==> src/rtl/prog_loader.sv <==
// Byte-stream program loader: LEN, ADDR, LEN data bytes [, CHK] become program memory writes.
// Define PROG_LOADER_CHECKSUM_EN to require a trailing XOR checksum byte (CHECK state).
module prog_loader #(
   parameter int DATA_SIZE = 8,
   parameter int ADDR_SIZE = 4
) (
   input  logic                 clk,
   input  logic                 rstn,
   input  logic                 START,
   input  logic [7:0]           BYTE_IN,
   input  logic                 BYTE_VALID,
   output logic                 BYTE_READY,
   output logic                 W,
   output logic [ADDR_SIZE-1:0] ADDR,
   output logic [DATA_SIZE-1:0] DATA_WR,
   output logic                 CORE_RSTN,
   output logic                 BUSY,
   output logic                 DONE,
   output logic                 ERR
);

   localparam int         CNT_W   = ADDR_SIZE + 1;
   localparam logic [8:0] MAX_LEN = 9'(2 ** ADDR_SIZE);

   typedef enum logic [2:0] {
      S_IDLE     = 3'd0,
      S_GET_LEN  = 3'd1,
      S_GET_ADDR = 3'd2,
      S_DATA     = 3'd3,
      S_WRITE    = 3'd4,
`ifdef PROG_LOADER_CHECKSUM_EN
      S_CHECK    = 3'd5,
`endif
      S_DONE     = 3'd6,
      S_ERROR    = 3'd7
   } state_t;

   state_t               r_state;
   state_t               w_next_state;
   logic [CNT_W-1:0]     r_cnt;
   logic [ADDR_SIZE-1:0] r_addr;
   logic [DATA_SIZE-1:0] r_data;
`ifdef PROG_LOADER_CHECKSUM_EN
   logic [7:0]           r_xor;
`endif

   logic w_accept;
   logic w_len_bad;
   logic w_last_word;

   assign w_accept    = BYTE_VALID && BYTE_READY;
   assign w_len_bad   = (BYTE_IN == 8'd0) || ({1'b0, BYTE_IN} > MAX_LEN);
   assign w_last_word = (r_cnt == CNT_W'(1));

   assign ADDR    = r_addr;
   assign DATA_WR = r_data;

   // NOTE: sequential state uses non-blocking (<=) so every register samples pre-edge values.
   always_ff @(posedge clk or negedge rstn) begin
      if (!rstn) begin
         r_state <= S_IDLE;
      end else begin
         r_state <= w_next_state;
      end
   end

   // NOTE: every output and the next state get a default first, so no path can infer a latch.
   always_comb begin
      w_next_state = r_state;
      BYTE_READY   = 1'b0;
      W            = 1'b0;
      BUSY         = 1'b1;
      CORE_RSTN    = 1'b0;
      DONE         = 1'b0;
      ERR          = 1'b0;
      case (r_state)
         S_IDLE: begin
            BUSY = 1'b0;
            if (START) w_next_state = S_GET_LEN;
         end
         S_GET_LEN: begin
            BYTE_READY = 1'b1;
            if (w_accept) w_next_state = w_len_bad ? S_ERROR : S_GET_ADDR;
         end
         S_GET_ADDR: begin
            BYTE_READY = 1'b1;
            if (w_accept) w_next_state = S_DATA;
         end
         S_DATA: begin
            BYTE_READY = 1'b1;
            if (w_accept) w_next_state = S_WRITE;
         end
         S_WRITE: begin
            W = 1'b1;
            if (w_last_word) begin
`ifdef PROG_LOADER_CHECKSUM_EN
               w_next_state = S_CHECK;
`else
               w_next_state = S_DONE;
`endif
            end else begin
               w_next_state = S_DATA;
            end
         end
`ifdef PROG_LOADER_CHECKSUM_EN
         S_CHECK: begin
            BYTE_READY = 1'b1;
            if (w_accept) w_next_state = (BYTE_IN == r_xor) ? S_DONE : S_ERROR;
         end
`endif
         S_DONE: begin
            BUSY      = 1'b0;
            CORE_RSTN = 1'b1;
            DONE      = 1'b1;
            if (START) w_next_state = S_GET_LEN;
         end
         S_ERROR: begin
            BUSY = 1'b0;
            ERR  = 1'b1;
            if (START) w_next_state = S_GET_LEN;
         end
         default: w_next_state = S_IDLE;
      endcase
   end

   // Datapath: word counter, write address/data and (optionally) the running XOR.
   always_ff @(posedge clk or negedge rstn) begin
      if (!rstn) begin
         r_cnt  <= '0;
         r_addr <= '0;
         r_data <= '0;
`ifdef PROG_LOADER_CHECKSUM_EN
         r_xor  <= '0;
`endif
      end else begin
         case (r_state)
            S_GET_LEN: begin
               if (w_accept) begin
                  r_cnt <= CNT_W'(BYTE_IN);
`ifdef PROG_LOADER_CHECKSUM_EN
                  r_xor <= BYTE_IN;
`endif
               end
            end
            S_GET_ADDR: begin
               if (w_accept) begin
                  r_addr <= BYTE_IN[ADDR_SIZE-1:0];
`ifdef PROG_LOADER_CHECKSUM_EN
                  r_xor  <= r_xor ^ BYTE_IN;
`endif
               end
            end
            S_DATA: begin
               if (w_accept) begin
                  r_data <= DATA_SIZE'(BYTE_IN);
`ifdef PROG_LOADER_CHECKSUM_EN
                  r_xor  <= r_xor ^ BYTE_IN;
`endif
               end
            end
            S_WRITE: begin
               r_addr <= r_addr + 1'b1;
               r_cnt  <= r_cnt - 1'b1;
            end
            default: ;
         endcase
      end
   end

endmodule

==> config.mk <==
export PLATFORM = asap7
export DESIGN_NAME = prog_loader
export DESIGN_NICKNAME = d
export VERILOG_FILES = /design/src/rtl/prog_loader.sv
export SDC_FILE = /design/constraint.sdc
export NUM_CORES = 1
export LEC_CHECK = 0
export BUFFER_PORTS_ARGS = -buffer_cell BUFx3_ASAP7_75t_R
export CAP_MARGIN = 10
export CORE_MARGIN = 1.5
export CORE_UTILIZATION = 35
export CORNER = BC
export DETAILED_ROUTE_END_ITERATION = 10
export SLEW_MARGIN = 20
export SYNTH_ARGS = -nofsm -noshare
export SYNTH_HDL_FRONTEND = slang
export SYNTH_SLANG_ARGS = --single-unit
export TNS_END_PERCENT = 50
==> constraint.sdc <==
# times in ps, capacitances in fF
create_clock -name clk -period 149 [get_ports clk]
set_input_delay 7.45 -clock clk [delete_from_list [all_inputs] [get_ports clk]]
set_output_delay 7.45 -clock clk [all_outputs]
set_load 2 [all_outputs]
==> results of run 1 <==
## cells in the mapped netlist, types with 4 or more instances
cell type | count | area share, %
OA211x2 | 9 | 5.1
AO21x1 | 4 | 1.7
AND2x2 | 7 | 3.0
DFFASRHQNx1 | 20 | 37
AND4x1 | 5 | 2.5
NAND2x1 | 8 | 3.4
OA21x2 | 10 | 5.0
OR3x1 | 11 | 4.7
OAI22x1 | 9 | 6.4
AND3x1 | 6 | 2.5
INVx1 | 19 | 4.0
AOI21x1 | 7 | 4.0
## per-layer routing
metal | track usage [%] | vias to the layer above | routed length, µm
M4 | 1.47 | 16 | 42
M7 | 0 | - | 0
M1 | - | 698 | -
M5 | 1.74 | 0 | 15
M2 | 11.5 | 1018 | 186
M3 | 11.7 | 94 | 254
M6 | 0 | 0 | 0
## area by class of cell
| class | count | area share (%) |
|---|---|---|
| Sequential cell | 20 | 24.5 |
| Timing Repair Buffer | 83 | 25.2 |
| Clock buffer | 4 | 1.27 |
| Inverter | 20 | 3.11 |
| Tie cell | 20 | 2.83 |
| Multi-Input combinational cell | 98 | 37.9 |
| Tap cell | 54 | 5.10 |
## state kept, by name, summed over array words and instances, names as in the netlist
name and count:
DATA_WR 8, r_cnt 5, ADDR 4, r_state 3
## power by group through the flow
| stage | Sequential, mW | Combinational [mW] | Clock (mW) |
|---|---|---|---|
| 2_1_floorplan | 0.469 | 0.747 | 0 |
| 3_3_place_gp | 0.448 | 1.09 | 0 |
| 3_5_place_dp | 0.451 | 1.10 | 0 |
| 4_1_cts | 0.439 | 1.29 | 0.122 |
| 5_1_grt | 0.447 | 1.34 | 0.127 |
| 6_report | 0.441 | 1.29 | 0.121 |
## metrics by stage
stage                     cells  setup TNS [ps]  util, %
after floorplan             166            -154        -
after global placement      261           -52.2     48.1
after detailed placement    261           -60.8     48.1
after CTS                   299            -266     55.5
after global routing        299            -396     55.7
final                       299            -282     55.7
## logic make-up (layout without fill, tap and decap cells)
family	Yosys count	count (layout)	synth area share, %
DFF	20	20	36.8
buffers and inverters	28	107	8.92
AOI/OAI and AO/OA	49	49	30.7
xor gates and xnor gates	2	2	1.56
other	1	20	0.212
and+or+nand+nor	47	47	21.8
## worst reg2reg max path: stages (launching register included)
cell	delay, ps
DFFASRHQNx1	46
BUFx6f	18
BUFx6f	14
OR4x1	27
BUFx6f	18
NAND2x1	16
OA21x2	17
## worst min-delay path by stage
stage	startpoint	endpoint	slack, ps	cells past startpoint
2_1_floorplan	rstn	ADDR[0]$_DFFE_PN0P_	-9	0
3_3_place_gp	rstn	DATA_WR[5]$_DFFE_PN0P_	11	1
3_5_place_dp	rstn	DATA_WR[5]$_DFFE_PN0P_	11	1
4_1_cts	START	r_state[1]$_DFFE_PN0P_	0.4	3
5_1_grt	START	r_state[1]$_DFFE_PN0P_	1	3
6_report	START	r_state[1]$_DFFE_PN0P_	2	3
## repair_timing
action	in CTS	in global routing
gates cloned	2	0
gates resized for setup	20	4
pin swaps	10	4
endpoints found under the hold margin	35	0
setup endpoints to repair	24	26
setup buffers	11	0
hold buffers	22	0
==> results.md, run 1 <==
* Status: finished, violations left
* Failing checks: negative setup slack
* Die width at 10.7 µm
* Area after DPL at 26.7 µm²
* Placer Congestion at about 0.55
* Worst reg2reg path startpoint: r_state[1]$_DFFE_PN0P_
* Power Dens Cells at 60000 nW/µm²
* Async SR Flop Fraction at 100%
* Reg2Reg Setup Slack at -17 ps
* Crit-path max FO at 15
* Via-to-Cell Ratio at 6.11
* CP Cell Sequence: BUFx6f > BUFx6f > OR4x1 > BUFx6f > NAND2x1 > OA21x2
* Slowest CP cell: DFFASRHQNx1
* Nets@finish at about 260
* CTS Buf Count at 3
* Pre-antenna DRT Iters at 2
* Filler Cells Inserted at 305
* Power Total at 1.85 mW
* CP max stage delay at 46 ps
* Crit start category: flop
* Netlist Area Pre-Place at 20.6 µm²
* Post-Synthesis Cells at 147
* Post-route ant nets at 0
* Ant. Diodes at 0
* RSZ-0062 raised after global routing: true
* Worst setup endpoint: DATA_WR[0]$_DFFE_PN0P_
* Top FF cell, synth: DFFASRHQNx1
* Critical path required time at 171 ps
* Setup Crit Path Kind: reg -> reg
* Sequential share of the synthesized area at between 30% and 40%
* # port buffers at 29
* Worst setup margin at -17.5 ps
* Share of layout cells above drive strength 1 at 52.2%
* Sw frac at 40.1%
* Critical Path Sink Type: flop
* Worst hold margin at 2.27 ps
* Worst Reg-to-Reg Cells at 6
* Die height at around 11 µm
* CTS root buffer: BUFx2
* Clk slew on worst S/H paths at 26 ps
* Seq pwr share at about a quarter
* Clk sinks at 20
* GR Util All Layers at 5.48%
* Final Hold Viols at 0
* Design area at approximately 30 µm²
* Slew headroom at 78.6%
* Peak Freq at 6010 MHz
* Post-place setup slack at -10.4 ps
* GRT Residual Overflow at 0
* Critical Path AT at 189 ps
* YS warnings at 1
* First-pass GRT wire length at 809 µm
* Clock Latency Late Sink at roughly 34 ps
* Final Cycle Share at 112%
* Unique masters post-synth at 34
* Initial core utilization at 37.1%
* Vias in the first global route at between 1500 and 2000
* Total net switching power at 0.745 mW
* Levels on crit path at 6
* Setup Viol. Count Final at 25
* Synthesized flop and latch total at 20
* Combinational share of power at between 60% and 70%
* Largest net degree at the start of global routing at 21
* Commonest non-fill, non-tap cells in the layout: 44 x BUFx3, 26 x BUFx2, 20 x DFFASRHQNx1, 20 x TIEHIx1, 17 x INVx1
* Io pins at 30
* Commonest non-fill, non-tap cell in the layout: BUFx3
* FF/Latch Area at 7.58 µm²
* DP Wirelength at ~360 µm
* Leak Pwr at 17.9 nW
* # rows at 27
* Mapped Avg Cell Area at 0.140 µm²
* Clock period minus final worst setup slack at 166 ps
* VDD IR max at roughly 0.011 V
* Reg-to-reg critical path endpoint: DATA_WR[0]$_DFFE_PN0P_
* Vias post-DR at 1826
* CP dominant cell by count: BUFx6f
* Total core area at about 56 µm²
* Drt initial violations at 26
* Worst Hold Class: in -> reg
* Area grow syn2layout at 50.1%
* Die ar. at 114 µm²
* Clock buffer depth at 2
* Clock skew at 2.67 ps
* Area of the multi-input gates at 11.7 µm²
* Crit path max-delay family: buffers and inverters
* DRC viols at 0
* Crit path buf inv count at 3
* Max Cap Viol at 0
* Int Pwr at about 1.1 mW
* CTS H-tree depth at 1
* Detailed-route wire length per cell at 1.67 µm
* Pins Over Slew Limit at 0
* Clock power frac at 6.5%
* Worst-Margin Slew at roughly 68 ps
* Total Wirelength at 498 µm
* CTS tree: built
* Worst Setup SP: r_state[1]$_DFFE_PN0P_
Power figures use the tool's default switching activity.
==> run 2: changes to the inputs <==
==> constraint.sdc (replaced) <==
# times in ps, capacitances in fF
create_clock -name clk -period 149 [get_ports clk]
set_input_delay 7.45 -clock clk [delete_from_list [all_inputs] [get_ports clk]]
set_output_delay 7.45 -clock clk [all_outputs]
set_load 10 [all_outputs]
==> run 2 against run 1 <==
  * Critical path depth did not move
  * Highest routed layer unchanged
  * Clock skew barely moved
  * Global-route usage rose by 0.13 points
  * First-iteration DRC count rose to 2.7 times the previous value
  * Non-clock buffer count rose by 11
  * Largest cell class unchanged
  * Critical path type unchanged
  * The flow finishes with violations (negative hold slack, negative setup slack)
==> results.md, run 2 (same netlist as run 1, synthesis figures left out) <==
* Final non-filler cell total at 310 (+3.7%)
* Commonest non-fill, non-tap cell in the layout: BUFx3
* DP Wirelength at 368 µm (+2.7%)
* Io pins at 30 (unchanged)
* Die height at 10.7 µm (unchanged)
* Max Cap Viol at 0 (unchanged)
* Vias post-DR at 1847 (+1.2%)
* Critical path required time at 171 ps (about the same)
* CTS H-tree depth at 1 (unchanged)
* Final design utilization at 58.5% (+2.9 points)
* M4 Wirelength at 41 µm (-2.4%)
* Share of layout cells above drive strength 1 at 54.3% (+2.1 points)
* Total net switching power at 1.01 mW (+36%)
* Critical Path AT at 192 ps (+3 ps)
* Ant. Diodes at 0 (unchanged)
* Clk sinks at 20 (unchanged)
* Commonest non-fill, non-tap cells in the layout: 50 x BUFx3, 25 x BUFx2, 20 x DFFASRHQNx1, 20 x TIEHIx1, 18 x BUFx6f
* CP dominant cell by count: BUFx6f
* Power Dens Cells at 69300 nW/µm² (+15%)
* Drt initial violations at 69 (+170%)
* Area grow syn2layout at 57.8%
* Die ar. at 114 µm² (unchanged)
* Worst reg2reg path startpoint: r_state[1]$_DFFE_PN0P_
* DRC viols at 0 (unchanged)
* Int Pwr at 1.24 mW (+11%)
* RSZ-0062 raised after global routing: true
* Crit path max-delay family: buffers and inverters
* Initial core utilization at 37.1% (unchanged)
* Final Cycle Share at 114% (+2.0 points)
* Die width at 10.7 µm (unchanged)
* Combinational share of power at 75.1% (+5.4 points)
* CTS root buffer: BUFx2
* Setup Viol. Count Final at 26 (+4.0%)
* Setup Crit Path Kind: reg -> reg
* Pre-antenna DRT Iters at 3 (+1)
* Seq pwr share at 19.5% (-4.3 points)
* Reg-to-reg critical path endpoint: DATA_WR[0]$_DFFE_PN0P_
* Worst Reg-to-Reg Cells at 6 (unchanged)
* M3 Routed Length at 257 µm (+1.2%)
* # rows at 27 (unchanged)
* CP max stage delay at 46 ps (about the same)
* Failing checks: negative hold slack, negative setup slack
* CTS tree: built
* GRT Residual Overflow at 0 (unchanged)
* Status: finished, violations left
* Worst setup margin at -20.5 ps (-3.02 ps)
* Vias in the first global route at 1757 (+0.51%)
* Filler Cells Inserted at 295 (-3.3%)
* Worst hold margin at -0.0342 ps (-2.30 ps)
* GR Util All Layers at 5.60% (+0.13 points)
* Worst Hold Class: in -> async
* M2 Wirelength at 202 µm (+8.6%)
* Sw frac at 45.1% (+4.9 points)
* Critical Path Sink Type: flop
* Slew headroom at 79.5% (+0.93 points)
* Design area at 32.5 µm² (+5.1%)
* Total core area at 55.5 µm² (unchanged)
* Largest net degree at the start of global routing at 21 (unchanged)
* Clock skew at 2.66 ps (-0.00509 ps)
* Nets@finish at 269 (+4.3%)
* Clock buffer depth at 2 (unchanged)
* Worst-Margin Slew at 65.5 ps (-2.98 ps)
* Crit path buf inv count at 3 (unchanged)
* VDD IR max at 0.0124 V (+15%)
* CTS Buf Count at 3 (unchanged)
* Crit start category: flop
* Inst Count DP at 267 (+2.3%)
* Clock power frac at 5.4% (-1.1 points)
* Pins Over Slew Limit at 0 (unchanged)
* Post-route ant nets at 0 (unchanged)
* Flip-flop count of the largest register after layout at 8 (unchanged)
* CP Cell Sequence: BUFx6f > BUFx3 > OR4x1 > BUFx6f > NAND2x1 > OA21x2
* Leak Pwr at 19.9 nW (+11%)
* Reg2Reg Setup Slack at -21 ps (-3 ps)
* Via-to-Cell Ratio at 5.96 (-2.4%)
* Peak Freq at 5900 MHz (-1.8%)
* Crit-path max FO at 6 (-9)
* Clock Latency Late Sink at 34 ps (about the same)
* Clock period minus final worst setup slack at 170 ps (+3.02 ps)
* First-pass GRT wire length at 828 µm (+2.3%)
* Detailed-route wire length per cell at 1.66 µm (-0.26%)
* Clk slew on worst S/H paths at 26 ps (about the same)
* Slowest CP cell: DFFASRHQNx1
* Placer Congestion at 0.526 (-3.9%)
* Final Hold Viols at 1 (+1)
* Total Wirelength at 515 µm (+3.4%)
* Area after DPL at 27.2 µm² (+1.8%)
* # port buffers at 29 (unchanged)
==> run 2: cell types whose count changed in the layout (fill, tap and decap cells not counted), moves of 2 or more <==
| cell | before | now |
|---|---|---|
| INVx2 | 1 | 3 |
| BUFx12f | 0 | 3 |
| BUFx3 | 44 | 50 |
| BUFx6f | 14 | 18 |
==> run 2: power by group through the flow <==
stage	Combinational (mW)	Sequential, mW	Clock, mW
after global routing	1.74	0.446	0.131
after global placement	1.38	0.450	0
after detailed placement	1.39	0.452	0
after CTS	1.63	0.440	0.123
after floorplan	0.997	0.471	0
final	1.69	0.439	0.122
==> run 2: worst max-delay path by stage <==
stage	start	slack [ps]	to	cells after the start
finish	r_state[1]$_DFFE_PN0P_	-21	DATA_WR[0]$_DFFE_PN0P_	6
global route	r_state[1]$_DFFE_PN0P_	-24	BUSY	6
CTS	r_state[1]$_DFFE_PN0P_	-20	BUSY	6
detailed placement	r_state[2]$_DFFE_PN0P_	-5	r_state[0]$_DFFE_PN0P_	5
global placement	r_state[2]$_DFFE_PN0P_	-3	r_state[0]$_DFFE_PN0P_	5
floorplan	r_state[2]$_DFFE_PN0P_	-18	DATA_WR[0]$_DFFE_PN0P_	6
==> run 2: per-stage QoR <==
stage               power, mW  TNS, ps  setup WS (ps)
finish                   2.25     -358          -20.5
global route             2.32     -456          -24.2
CTS                      2.20     -323          -19.7
detailed placement       1.84    -70.4          -5.45
global placement         1.83    -39.9          -3.26
floorplan                1.47     -177          -18.2
==> run 2: final cells by class <==
cell class | instances | area [µm²] | area share (%)
Multi-Input combinational cell | 98 | 11.6 | 35.7
Timing Repair Buffer | 94 | 9.51 | 29.3
Inverter | 20 | 0.962 | 2.96
Tie cell | 20 | 0.875 | 2.69
Sequential cell | 20 | 7.58 | 23.3
Tap cell | 54 | 1.57 | 4.85
Clock buffer | 4 | 0.394 | 1.21
==> run 2: tightest hold or removal path: stages <==
cell and delay, ps:
BUFx2 10, BUFx3 11, BUFx2 33
==> run 2: layer usage <==
metal,GRT usage [%],vias to the layer above,part of all wire [%]
M1,-,720,-
M2,12.4,1033,39
M3,11.9,84,50
M4,1.29,10,8.0
M5,1.41,0,2.7
M6,0,0,0
M7,0,-,0
==> run 2: timing repair <==
action / CTS / global route
pin swaps: 12 / 5
setup buffers: 11 / 5
cloned: 0 / 1
hold endpoints to repair: 36 / 0
hold buffers: 22 / 0
endpoints found under the setup margin: 26 / 26
resized for setup: 39 / 4
